[config.mk]
export PLATFORM = ihp-sg13g2
export DESIGN_NAME = sum_tx_sequencer
export DESIGN_NICKNAME = d
export VERILOG_FILES = /design/src/rtl/sum_tx_sequencer.sv
export SDC_FILE = /design/constraint.sdc
export NUM_CORES = 1
export LEC_CHECK = 0
export BUFFER_PORTS_ARGS = -buffer_cell sg13g2_buf_2
export CAP_MARGIN = 20
export CELL_PAD_IN_SITES_DETAIL_PLACEMENT = 0
export CELL_PAD_IN_SITES_GLOBAL_PLACEMENT = 1
export CORE_UTILIZATION = 35
export DETAILED_ROUTE_END_ITERATION = 6
export HOLD_SLACK_MARGIN = 0.12
export PLACE_DENSITY_LB_ADDON = 0.1
export SETUP_SLACK_MARGIN = 0.15
export SLEW_MARGIN = 40
export SYNTH_ARGS = -nofsm -noshare
export SYNTH_HDL_FRONTEND = slang
export SYNTH_SLANG_ARGS = --single-unit
[constraint.sdc]
create_clock -name clk -period 2.9 [get_ports clk]
set_input_delay 0.58 -clock clk [delete_from_list [all_inputs] [get_ports clk]]
set_output_delay 0.58 -clock clk [all_outputs]
set_load 0.005 [all_outputs]
[src/rtl/sum_tx_sequencer.sv]
// Frames the 5-bit adder result as two ASCII decimal digits (optionally followed by CR LF)
// and hands the bytes to uart_tx one at a time, started by a send button or an auto-send timer.
module sum_tx_sequencer #(
    parameter int APPEND_CRLF = 1,
    parameter int AUTO_PERIOD = 50000000,
    parameter int ACK_TIMEOUT = 1024
) (
    input  logic       clk,
    input  logic       reset_n,
    input  logic       send_n,
    input  logic       auto_en,
    input  logic [4:0] sum_in,
    input  logic       uart_tx_busy,
    output logic       uart_tx_en,
    output logic [7:0] uart_tx_data,
    output logic       seq_busy,
    output logic       frame_done,
    output logic       tx_error
);
    localparam int AUTO_W = (AUTO_PERIOD > 2) ? $clog2(AUTO_PERIOD) : 1;
    localparam int ACK_W  = $clog2(ACK_TIMEOUT) + 1;
    localparam logic [AUTO_W-1:0] AUTO_LAST = AUTO_W'(AUTO_PERIOD - 1);
    // Error is registered, so the abort decision is taken one count early to land
    // the tx_error pulse exactly ACK_TIMEOUT cycles after the strobe.
    localparam logic [ACK_W-1:0]  ACK_LAST  = ACK_W'(ACK_TIMEOUT - 2);
    localparam logic [1:0]        LAST_IDX  = (APPEND_CRLF != 0) ? 2'd3 : 2'd1;

    typedef enum logic [2:0] {S_IDLE, S_LOAD, S_STROBE, S_ACK, S_DONE} state_t;

    state_t             state_q;
    logic               send_meta_q, send_sync_q, send_prev_q;
    logic [AUTO_W-1:0]  auto_cnt_q, auto_cnt_d;
    logic               auto_tick, send_fall, request;
    logic [ACK_W-1:0]   ack_cnt_q;
    logic [1:0]         idx_q;
    logic [4:0]         sum_q;
    logic               pending_q;
    logic [7:0]         data_q;
    logic               seq_busy_q, frame_done_q, tx_error_q;
    logic [1:0]         tens;
    logic [4:0]         ones;
    logic [7:0]         byte_sel;

    always_ff @(posedge clk or negedge reset_n) begin
        if (!reset_n) begin
            send_meta_q <= 1'b1;
            send_sync_q <= 1'b1;
            send_prev_q <= 1'b1;
            auto_cnt_q  <= '0;
        end else begin
            send_meta_q <= send_n;
            send_sync_q <= send_meta_q;
            send_prev_q <= send_sync_q;
            auto_cnt_q  <= auto_cnt_d;
        end
    end

    always_comb begin
        auto_tick  = 1'b0;
        auto_cnt_d = auto_cnt_q + AUTO_W'(1);
        if (!auto_en) begin
            auto_cnt_d = '0;
        end else if (auto_cnt_q == AUTO_LAST) begin
            auto_cnt_d = '0;
            auto_tick  = 1'b1;
        end
    end

    assign send_fall = send_prev_q & ~send_sync_q;
    assign request   = send_fall | auto_tick;

    always_comb begin
        if (sum_q >= 5'd30)      tens = 2'd3;
        else if (sum_q >= 5'd20) tens = 2'd2;
        else if (sum_q >= 5'd10) tens = 2'd1;
        else                     tens = 2'd0;
        ones = sum_q - 5'(tens) * 5'd10;
        case (idx_q)
            2'd0:    byte_sel = 8'h30 + {6'b0, tens};
            2'd1:    byte_sel = 8'h30 + {3'b0, ones};
            2'd2:    byte_sel = 8'h0D;
            default: byte_sel = 8'h0A;
        endcase
    end

    always_ff @(posedge clk or negedge reset_n) begin
        if (!reset_n) begin
            state_q      <= S_IDLE;
            ack_cnt_q    <= '0;
            idx_q        <= '0;
            sum_q        <= '0;
            pending_q    <= 1'b0;
            data_q       <= '0;
            seq_busy_q   <= 1'b0;
            frame_done_q <= 1'b0;
            tx_error_q   <= 1'b0;
        end else begin
            frame_done_q <= 1'b0;
            tx_error_q   <= 1'b0;
            if (request && state_q != S_IDLE)
                pending_q <= 1'b1;
            case (state_q)
                S_IDLE: begin
                    if (request || pending_q) begin
                        sum_q      <= sum_in;
                        idx_q      <= '0;
                        pending_q  <= 1'b0;
                        seq_busy_q <= 1'b1;
                        state_q    <= S_LOAD;
                    end
                end
                S_LOAD: begin
                    data_q  <= byte_sel;
                    state_q <= S_STROBE;
                end
                S_STROBE: begin
                    if (!uart_tx_busy) begin
                        ack_cnt_q <= '0;
                        state_q   <= S_ACK;
                    end
                end
                S_ACK: begin
                    if (uart_tx_busy) begin
                        state_q <= S_DONE;
                    end else if (ack_cnt_q == ACK_LAST) begin
                        tx_error_q <= 1'b1;
                        pending_q  <= 1'b0;
                        seq_busy_q <= 1'b0;
                        state_q    <= S_IDLE;
                    end else begin
                        ack_cnt_q <= ack_cnt_q + ACK_W'(1);
                    end
                end
                S_DONE: begin
                    if (!uart_tx_busy) begin
                        if (idx_q == LAST_IDX) begin
                            frame_done_q <= 1'b1;
                            seq_busy_q   <= 1'b0;
                            state_q      <= S_IDLE;
                        end else begin
                            idx_q   <= idx_q + 2'd1;
                            state_q <= S_LOAD;
                        end
                    end
                end
                default: state_q <= S_IDLE;
            endcase
        end
    end

    // The strobe must coincide with the STROBE cycle that sees busy low, so it is decoded, not registered.
    assign uart_tx_en   = (state_q == S_STROBE) && !uart_tx_busy;
    assign uart_tx_data = data_q;
    assign seq_busy     = seq_busy_q;
    assign frame_done   = frame_done_q;
    assign tx_error     = tx_error_q;
endmodule

==> results of run 1 <==
-- placed cells by master (no fill, tap or decap), drive strengths merged, types with 2 or more instances in the layout --
cell type,count
mux2,7
nand4,12
nand2b,8
inv,17
buf,50
a21o,3
nor2,44
dfrbpq,59
xnor2,13
and4,3
a221oi,4
xor2,21
a21oi,7
and3,3
nand3,16
and2,8
nand3b,4
nor4,3
tielo,2
o21ai,9
nand2,26
nor3,7
nor2b,5
a22oi,2
-- sequential cells by signal (all words and copies together) (netlist names), 2 cells and up --
name,count
uart_tx_data,5
idx_q,2
auto_cnt_q,26
state_q,3
ack_cnt_q,11
sum_q,5
-- how the worst max path moves through the flow --
stage / slack [ns] / end
after detailed placement: 1.16 / uart_tx_en
after CTS: 1.03 / uart_tx_en
after global placement: 1.21 / uart_tx_en
final: 1.07 / uart_tx_en
after floorplan: 1.41 / uart_tx_en
after global routing: 0.88 / uart_tx_en
-- power by group through the flow --
stage               registers, mW  logic [mW]  clock network [mW]
floorplan                    1.33       0.265                   0
global placement             1.36       0.342                   0
detailed placement           1.36       0.342                   0
CTS                          1.35       0.343               0.668
global route                 1.37       0.386               0.711
finish                       1.35       0.336               0.655
-- cells by family after synthesis --
family / after synthesis
other: 1
AND/OR/NAND/NOR: 141
XOR/XNOR: 34
flip-flops: 59
multiplexers: 7
AO/OA/AOI/OAI: 25
buffers and inverters: 23
-- through the flow --
stage / setup WS [ns] / power, mW / cell area, um^2 / cells / util [%]
floorplan: 1.41 / 1.60 / 5200 / 291 / -
global placement: 1.21 / 1.71 / 5380 / 313 / 37.8
detailed placement: 1.16 / 1.71 / 5380 / 313 / 37.8
CTS: 1.03 / 2.37 / 5800 / 335 / 40.7
global route: 0.878 / 2.47 / 5800 / 335 / 40.7
finish: 1.07 / 2.35 / 5800 / 335 / 40.7
-- layout make-up --
| class | count | area share [%] |
|---|---|---|
| inverter | 12 | 1.13 |
| multi-input combinational | 207 | 36.8 |
| sequential | 59 | 49.8 |
| timing repair buffer | 33 | 4.72 |
| tie | 2 | 0.250 |
| clock inverter | 5 | 0.469 |
| clock buffer | 17 | 6.76 |
-- per-layer routing --
metal | up-vias | track usage, %
Metal4 | 0 | 0
Metal3 | 10 | 7.87
Metal5 | - | 0
Metal1 | 1107 | -
Metal2 | 894 | 12.0
-- worst reg2reg max path: stages, from the launching register on --
cell and delay, ns:
dfrbpq_1 0.23, nand4_1 0.37, nor2_2 0.18, and3_1 0.17, a221oi_1 0.11, nand2b_1 0.31
mux2_1 0.20
==> flow_metrics.tcl, run 1 <==
set metrics [dict create \
    grt_setup_unrepaired "false" \
    intPower_mw 1.86 \
    clk_pin_slew_ns 0.03 \
    power_density_nw_per_um2 404 \
    cp_top_family "simple AND/OR/NAND/NOR gates" \
    ff2ff_path_depth 6 \
    post-synth-top-area-cell "dfrbpq_1" \
    synth_area_leaders "dfrbpq_1 56%, nor2_1 6.0%, xor2_1 5.9%" \
    fin_nets 342 \
    path_cells "inv_1 -> nor4_1 -> buf_2" \
    finalHoldViolCount 0 \
    critPathMaxFanout 8 \
    ys_seq_area_share_pct 55.6 \
    synth_cell_type_count 32 \
    core_region_area_um2 14200 \
    cts_tree "done" \
    min_from "send_meta_q" \
    dp_hpwl_um 5670 \
    r2r_setup_slack_ns 1.21 \
    cts_setup_buffers 0 \
    rows 31 \
    crit_slowest_cell "nor4_1" \
    synth_compound_area_share_pct 5.06 \
    clock_sinks 59 \
    cts.path.max_buffers 2 \
    grt_pass1_wl_um 13300 \
    n_tap_cell 0 \
    cts-resized-gates 0 \
    initialDrtViolationCount 83 \
    fmax_mhz 546 \
    critical_path_depth 3 \
    yosys_warnings 1 \
    report.final.slew_viol_count 0 \
    cts_made_buffers 17 \
    route.metal3.wl_um 3580 \
    syn2layout_area_growth_pct 11.6 \
    portBuffers 19 \
    vias 2011 \
    dr.max_layer_used "Metal4" \
    swShare_pct 20.5 \
    synth_ff_type "dfrbpq_1" \
    worstMarginPinSlew_ns 0.453 \
    p_clk_share_pct 27.9 \
    drive_gt1_share_pct 11.9 \
    r2r-start "auto_cnt_q[0]" \
    crit_start "state_q[1]" \
    synth_most_common_cell "dfrbpq_1" \
    drtAntennaViolNets 0 \
    tns_ns 0 \
    cap_violations 0 \
    grt_max_degree 17 \
    vias_per_cell 6.00 \
    num_antenna_cells 0 \
    die_h_um 157 \
    root_buffer "buf_4" \
    crit_buf_inv 2 \
    place_congestion 0.461 \
    insertion_delay_ns 0.33 \
    p_leak_nw 549 \
    outcome "finished, violations left" \
    htree_levels 4 \
    ff_latch_area_um2 2890 \
    setup_viol_count_final 0 \
    first_pass_iters 6 \
    cp_slowest_stage_delay_ns 0.35 \
    path_class "register to output port" \
    antenna_found_initial 0 \
    fanout_violations 1 \
    arrival_ns 1.25 \
    hold_class "register to register" \
    metal2Wirelength_um 4310 \
    holdWs_ns 0.193 \
    seqPwrFrac_pct 57.7 \
    peakVddDrop_mv 2.62 \
    min_path_cells 0 \
    track_usage_pct 4.86 \
    crit_required_ns 2.32 \
    timing.rr.end "sum_q[1]" \
    period_minus_slack_ns 1.83 \
    yosysTopAreaCellShare_pct 55.6 \
    nFillCells 894 \
    startpoint_type "register" \
    die-area_um2 24600 \
    io_pins 22 \
    die_w_um 157 \
    synth-simple-area-share_pct 24.1 \
    fin_crit_sh_pct 63.2 \
    grt_pass1_vias 2197 \
    synth_cells 290 \
    synth_area_um2 5190 \
    route.detailed.drc 0 \
    p_switching_mw 0.481 \
    power_frac_comb_pct 14.3 \
    cts_hold_buf 0 \
    avgSynthCellArea_um2 17.9 \
    ys_ff_latch 59 \
    wire_per_inst_um 23.6 \
    relSlewSlack_pct 81.9 \
    start_util_pct 36.5 \
    routed_wirelength_um 7920 \
    grt-ovfl-total 0 \
    route.metal4.wl_um 27 \
    violations "fanout limit" \
    synth_comb_area_leader "simple AND/OR/NAND/NOR gates" \
    synth_common_cells "59 x dfrbpq_1, 43 x nor2_1, 26 x nand2_1" \
    synth_xor_area_share_pct 9.50 \
    synthMuxAreaShare_pct 2.45 \
    whs_endpoint "send_sync_q" \
    endpoint_kind "output port" \
    clock_skew_ns 0.00335 \
    multi_input_area_um2 2140 \
]
Note: power is estimated with default switching activity, not from simulation.
==> run 2: changes to the inputs <==
==> constraint.sdc (replaced) <==
create_clock -name clk -period 1.6 [get_ports clk]
set_input_delay 0.32 -clock clk [delete_from_list [all_inputs] [get_ports clk]]
set_output_delay 0.32 -clock clk [all_outputs]
set_load 0.005 [all_outputs]
==> run 2 against run 1 <==
  * The flow still finishes with violations (fanout limit)
  * Cell area up 3.0%
  * Total power rose by 84%
  * Largest power group unchanged
  * Largest cell class unchanged
  * Via count grew 3.9%
  * Clock skew about the same
  * Sequential power grew 80%
  * Critical path type is now register to register
==> flow_metrics.tcl, run 2 (synthesis gave the netlist of run 1 again) <==
set metrics [dict create \
    outcome "finished, violations left" \
    violations "fanout limit" \
    fanout_violations 1 \
    p_leak_nw 540 \
    r2r_setup_slack_ns 0.25 \
    insertion_delay_ns 0.33 \
    min_from "sum_in[3]" \
    place_congestion 0.461 \
    routed_wirelength_um 8170 \
    drtAntennaViolNets 0 \
    start_util_pct 36.5 \
    track_usage_pct 5.00 \
    holdWs_ns 0.179 \
    first_pass_iters 4 \
    worstMarginPinSlew_ns 0.268 \
    path_class "register to register" \
    critPathMaxFanout 8 \
    dpl.cell_count 323 \
    cts.path.max_buffers 2 \
    r2r-start "auto_cnt_q[21]" \
    dp_hpwl_um 5760 \
    root_buffer "buf_4" \
    vias 2090 \
    initialDrtViolationCount 90 \
    n_tap_cell 0 \
    wire_per_inst_um 23.2 \
    route.detailed.drc 0 \
    grt-ovfl-total 0 \
    fin_nets 359 \
    num_antenna_cells 0 \
    layout_setup_ws_ns 0.253 \
    arrival_ns 1.56 \
    final_cell_mix "59 x dfrbpq_1, 43 x nor2_1, 26 x buf_1, 25 x nand2_1" \
    fmax_mhz 742 \
    relSlewSlack_pct 89.3 \
    crit_start "auto_cnt_q[21]" \
    finalHoldViolCount 0 \
    hold_class "input port to register" \
    period_minus_slack_ns 1.35 \
    clock_skew_ns 0.00334 \
    endpoint_kind "register" \
    nFillCells 889 \
    clock_sinks 59 \
    top_regs "auto_cnt_q: 26 flops, ack_cnt_q: 11 flops" \
    pre_cts_ws_ns 0.202 \
    io_pins 22 \
    htree_levels 4 \
    die-area_um2 24600 \
    setup_viol_count_final 0 \
    startpoint_type "register" \
    largest_reg_flops 26 \
    cts_tree "done" \
    drive_gt1_share_pct 13.4 \
    design_area_um2 5970 \
    fin_crit_sh_pct 84.2 \
    die_w_um 157 \
    top_register "auto_cnt_q" \
    cap_violations 0 \
    antenna_found_initial 0 \
    clk_pin_slew_ns 0.03 \
    portBuffers 19 \
    grt_max_degree 17 \
    crit_required_ns 1.81 \
    report.final.slew_viol_count 0 \
    die_h_um 157 \
    final_cells 352 \
    syn2layout_area_growth_pct 15.0 \
    postPlaceCellArea_um2 5460 \
    grt_pass1_vias 2315 \
    grt_setup_unrepaired "false" \
    power_density_nw_per_um2 722 \
    final_common_cell "dfrbpq_1" \
    vias_per_cell 5.94 \
    peakVddDrop_mv 4.40 \
    cts_made_buffers 17 \
    tns_ns 0 \
    grt_pass1_wl_um 13700 \
    rows 31 \
    core_region_area_um2 14200 \
]
## run 2: final cells by class
cell class,instances,area [um^2],area share (%)
flip-flops and latches,59,2890,48.4
repair buffers,50,434,7.26
multi-input cells,207,2150,36.0
tie cells,2,14.5,0.243
inverters,12,65.3,1.09
clock buffers,17,392,6.56
clock inverters,5,27.2,0.456
## run 2: metal layers
metal / GRT usage, % / share of wire, % / wire length [um] / up-vias
Metal1: - / - / - / 1141
Metal5: 0 / 0 / 0 / -
Metal2: 12.4 / 55 / 4520 / 939
Metal3: 8.07 / 44 / 3620 / 10
Metal4: 0 / 0.35 / 29 / 0
## run 2: worst max-delay path, stage by stage, from the launching register on
cell and delay (ns):
dfrbpq_1 0.21, and4_1 0.20, and4_1 0.18, and3_1 0.15, a221oi_1 0.12, nand2b_1 0.11
buf_4 0.12, mux2_1 0.14
## run 2: path summary, 6_finish.rpt
check / end / cells past startpoint
worst max-delay path: sum_q[2] / 7
worst min-delay path: sum_q[3] / 2
worst max register to register: sum_q[2] / 7
worst min register to register: send_sync_q / 0
max in group asynchronous: ack_cnt_q[9] / 3
min in group asynchronous: idx_q[0] / 2
## run 2: metrics by stage
stage	power, mW	util [%]
floorplan	2.90	-
global placement	3.12	38.3
detailed placement	3.12	38.3
CTS	4.33	41.4
global route	4.53	42.0
finish	4.31	42.0
## run 2: report_power, final
part | internal [mW] | switching [mW]
registers | 2.30 | 0.127
clock network | 0.761 | 0.435
logic | 0.346 | 0.339
## run 2: what timing repair did
action / 4_1_cts / 5_1_grt
endpoints found under the hold margin: 1 / 0
resized for setup: 0 / 4
hold buffers: 1 / 0
setup buffers: 0 / 6
setup endpoints to repair: 0 / 13
==> run 3: changes to the inputs <==
--- a/config.mk
+++ b/config.mk
@@ -5,6 +5,7 @@
 export SDC_FILE = /design/constraint.sdc
 export NUM_CORES = 1
 export LEC_CHECK = 0
+export ABC_AREA = 1
 export BUFFER_PORTS_ARGS = -buffer_cell sg13g2_buf_2
 export CAP_MARGIN = 20
 export CELL_PAD_IN_SITES_DETAIL_PLACEMENT = 0
==> constraint.sdc (replaced) <==
create_clock -name clk -period 1.38 [get_ports clk]
set_input_delay 0.276 -clock clk [delete_from_list [all_inputs] [get_ports clk]]
set_output_delay 0.276 -clock clk [all_outputs]
set_load 0.005 [all_outputs]
==> run 3 against run 2 <==
  * The run ends with fanout limit, setup timing unresolved
  * Sequential power is 17% higher
  * Area after synthesis is 1.4% lower
  * Combinational power is 78% higher
  * Clock power is 23% higher
  * Sequential share of layout area is 8.2 points lower
  * Via count is 24% higher
  * Total power is 29% higher
  * Hold slack worse by 0.035 ns
  * Register-to-register slack worse by 0.43 ns
  * Cell area is 21% higher
  * Critical path type unchanged
  * Largest cell class unchanged
  * Highest routed layer unchanged
==> flow_metrics.tcl, run 3 <==
set metrics [dict create \
    relSlewSlack_pct 90.9 \
    ys_seq_area_share_pct 56.4 \
    final_cell_mix "97 x buf_1, 51 x inv_1, 51 x dfrbpq_1, 48 x nor2_1, 36 x buf_2" \
    arrival_ns 1.77 \
    die_w_um 156 \
    crit_buf_inv 14 \
    synth_cells 338 \
    fanout_violations 1 \
    seqPwrFrac_pct 51.3 \
    routed_wirelength_um 9440 \
    synth_area_leaders "dfrbpq_1 56%, nor2_1 9.1%, inv_1 6.1%" \
    grt_pass1_vias 2720 \
    path_class "register to register" \
    die-area_um2 24300 \
    synth_most_common_cell "nor2_1" \
    grt-ovfl-total 0 \
    synth_common_cells "64 x nor2_1, 59 x dfrbpq_1, 57 x inv_1" \
    cts_tree "done" \
    yosys_warnings 1 \
    crit_required_ns 1.59 \
    vias_per_cell 5.11 \
    vias 2586 \
    p_leak_nw 466 \
    cts_made_buffers 17 \
    grt_max_degree 17 \
    path_cells "nand2_2 -> nor3_2 -> buf_1 -> buf_1 -> buf_1 -> buf_1 -> buf_1 -> buf_1 -> buf_2 -> buf_2 -> buf_2 -> buf_2 -> buf_1 -> buf_2 -> nand2_2 -> inv_2 -> nand2_2 -> inv_2 -> nor2_2 -> nor3_2" \
    power_density_nw_per_um2 768 \
    p_switching_mw 1.30 \
    syn2layout_area_growth_pct 41.3 \
    grt_setup_unrepaired "true" \
    final_common_cell "buf_1" \
    grt_pass1_wl_um 15400 \
    route.detailed.drc 0 \
    post-synth-top-area-cell "dfrbpq_1" \
    synth_cell_type_count 27 \
    critPathMaxFanout 3 \
    place_congestion 0.467 \
    crit_start "auto_cnt_q[1]" \
    cp_slowest_stage_delay_ns 0.19 \
    synth_area_um2 5120 \
    core_region_area_um2 14100 \
    initialDrtViolationCount 88 \
    clock_sinks 59 \
    startpoint_type "register" \
    layout_setup_ws_ns -0.180 \
    drive_gt1_share_pct 29.6 \
    insertion_delay_ns 0.33 \
    largest_reg_flops 26 \
    avgSynthCellArea_um2 15.2 \
    endpoint "auto_cnt_q[6]" \
    io_pins 22 \
    portBuffers 19 \
    power_frac_comb_pct 22.0 \
    antenna_found_initial 0 \
    drtAntennaViolNets 0 \
    ys_ff_latch 59 \
    n_tap_cell 0 \
    worstMarginPinSlew_ns 0.229 \
    dpl.cell_count 407 \
    cts.path.max_buffers 2 \
    period_minus_slack_ns 1.56 \
    endpoint_kind "register" \
    clk_pin_slew_ns 0.03 \
    fin_crit_sh_pct 113 \
    setup_viol_count_final 29 \
    wire_per_inst_um 18.7 \
    fmax_mhz 641 \
    cap_violations 0 \
    num_antenna_cells 0 \
    ff2ff_path_depth 20 \
    root_buffer "buf_4" \
    yosysTopAreaCellShare_pct 56.4 \
    rows 31 \
    final_cells 506 \
    htree_levels 4 \
    report.final.slew_viol_count 0 \
    holdWs_ns 0.144 \
    top_register "auto_cnt_q" \
    track_usage_pct 5.55 \
    swShare_pct 23.4 \
    top_regs "auto_cnt_q: 26 flops, ack_cnt_q: 11 flops" \
    die_h_um 156 \
    total_power_mw 5.56 \
    dp_hpwl_um 6410 \
    critical_path_depth 20 \
    first_pass_iters 4 \
    r2r-start "auto_cnt_q[1]" \
    p_clk_share_pct 26.7 \
    outcome "finished, violations left" \
    clock_skew_ns 0.00757 \
    cp_top_family "buffers and inverters" \
    fin_nets 503 \
    finalHoldViolCount 0 \
    r2r_setup_slack_ns -0.18 \
    cp_common_cell "buf_1" \
    synth_ff_type "dfrbpq_1" \
    violations "fanout limit, setup timing" \
    crit_slowest_cell "dfrbpq_2" \
    timing.rr.end "auto_cnt_q[6]" \
    peakVddDrop_mv 6.39 \
    intPower_mw 4.26 \
    start_util_pct 36.3 \
    hold_class "input port to register" \
]
## run 3: cell count changes after synthesis, sizes merged, moves of 7 or more
cell	delta
inv	+45
nor3	+32
nor2	+21
xor2	-21
xnor2	-12
nand2	+10
a21oi	+9
nand4	-8
mux2	-7
## run 3: cell families (layout without fill, tap and decap cells)
logic type      count (synthesis)  in the layout  share of synthesized area [%]
xor+xnor                        1              1                          0.283
other cells                     1              2                          0.142
compound gates                 34             34                           6.37
simple gates                  180            180                           29.8
flops                          59             59                           56.4
buf+inv                        63            230                           6.94
## run 3: worst min-delay path by stage
stage,from,to,cells after the start
5_1_grt,uart_tx_busy,tx_error,2
4_1_cts,uart_tx_busy,state_q[0],2
2_1_floorplan,send_meta_q,send_sync_q,0
3_3_place_gp,send_meta_q,send_sync_q,0
6_report,uart_tx_busy,tx_error,2
3_5_place_dp,send_meta_q,send_sync_q,0
## run 3: power groups by stage
stage               Clock [mW]  Combinational [mW]  Sequential, mW
finish                    1.48                1.22            2.85
floorplan                    0               0.593            2.83
global placement             0               0.904            2.86
global route              1.60                1.38            2.88
detailed placement           0               0.908            2.86
CTS                       1.52                1.07            2.84
## run 3: metrics by stage
stage                     setup TNS [ns]  worst slack [ns]  instance area [um^2]  util [%]
final                              -2.41            -0.180                  7240      51.3
after global routing               -6.13            -0.317                  7240      51.3
after CTS                          -1.02            -0.131                  6840      48.5
after detailed placement           -1.98            -0.169                  5740      40.7
after global placement             -1.23            -0.116                  5740      40.7
after floorplan                    -1.43            -0.226                  5180         -
## run 3: per-layer routing
metal   vias up  global-route usage, %  routed length (um)
Metal4        0                      0                  46
Metal1     1459                      -                   -
Metal2     1109                   13.9                5460
Metal5        -                      0                   0
Metal3       18                   8.86                3930
## run 3: final cells by class
| type | count | area (um^2) |
|---|---|---|
| clock buffers | 27 | 464 |
| clock inverters | 5 | 27.2 |
| fillers | 850 | 6880 |
| inverters | 57 | 337 |
| multi-input cells | 215 | 2170 |
| flip-flops and latches | 59 | 2900 |
| tie cells | 2 | 14.5 |
| repair buffers | 141 | 1320 |
## run 3: what timing repair did
item,in CTS,in global routing
hold buffers,8,0
setup endpoints to repair,32,42
pin swaps,16,28
endpoints found under the hold margin,8,0
resized for setup,37,60
setup buffers,45,14
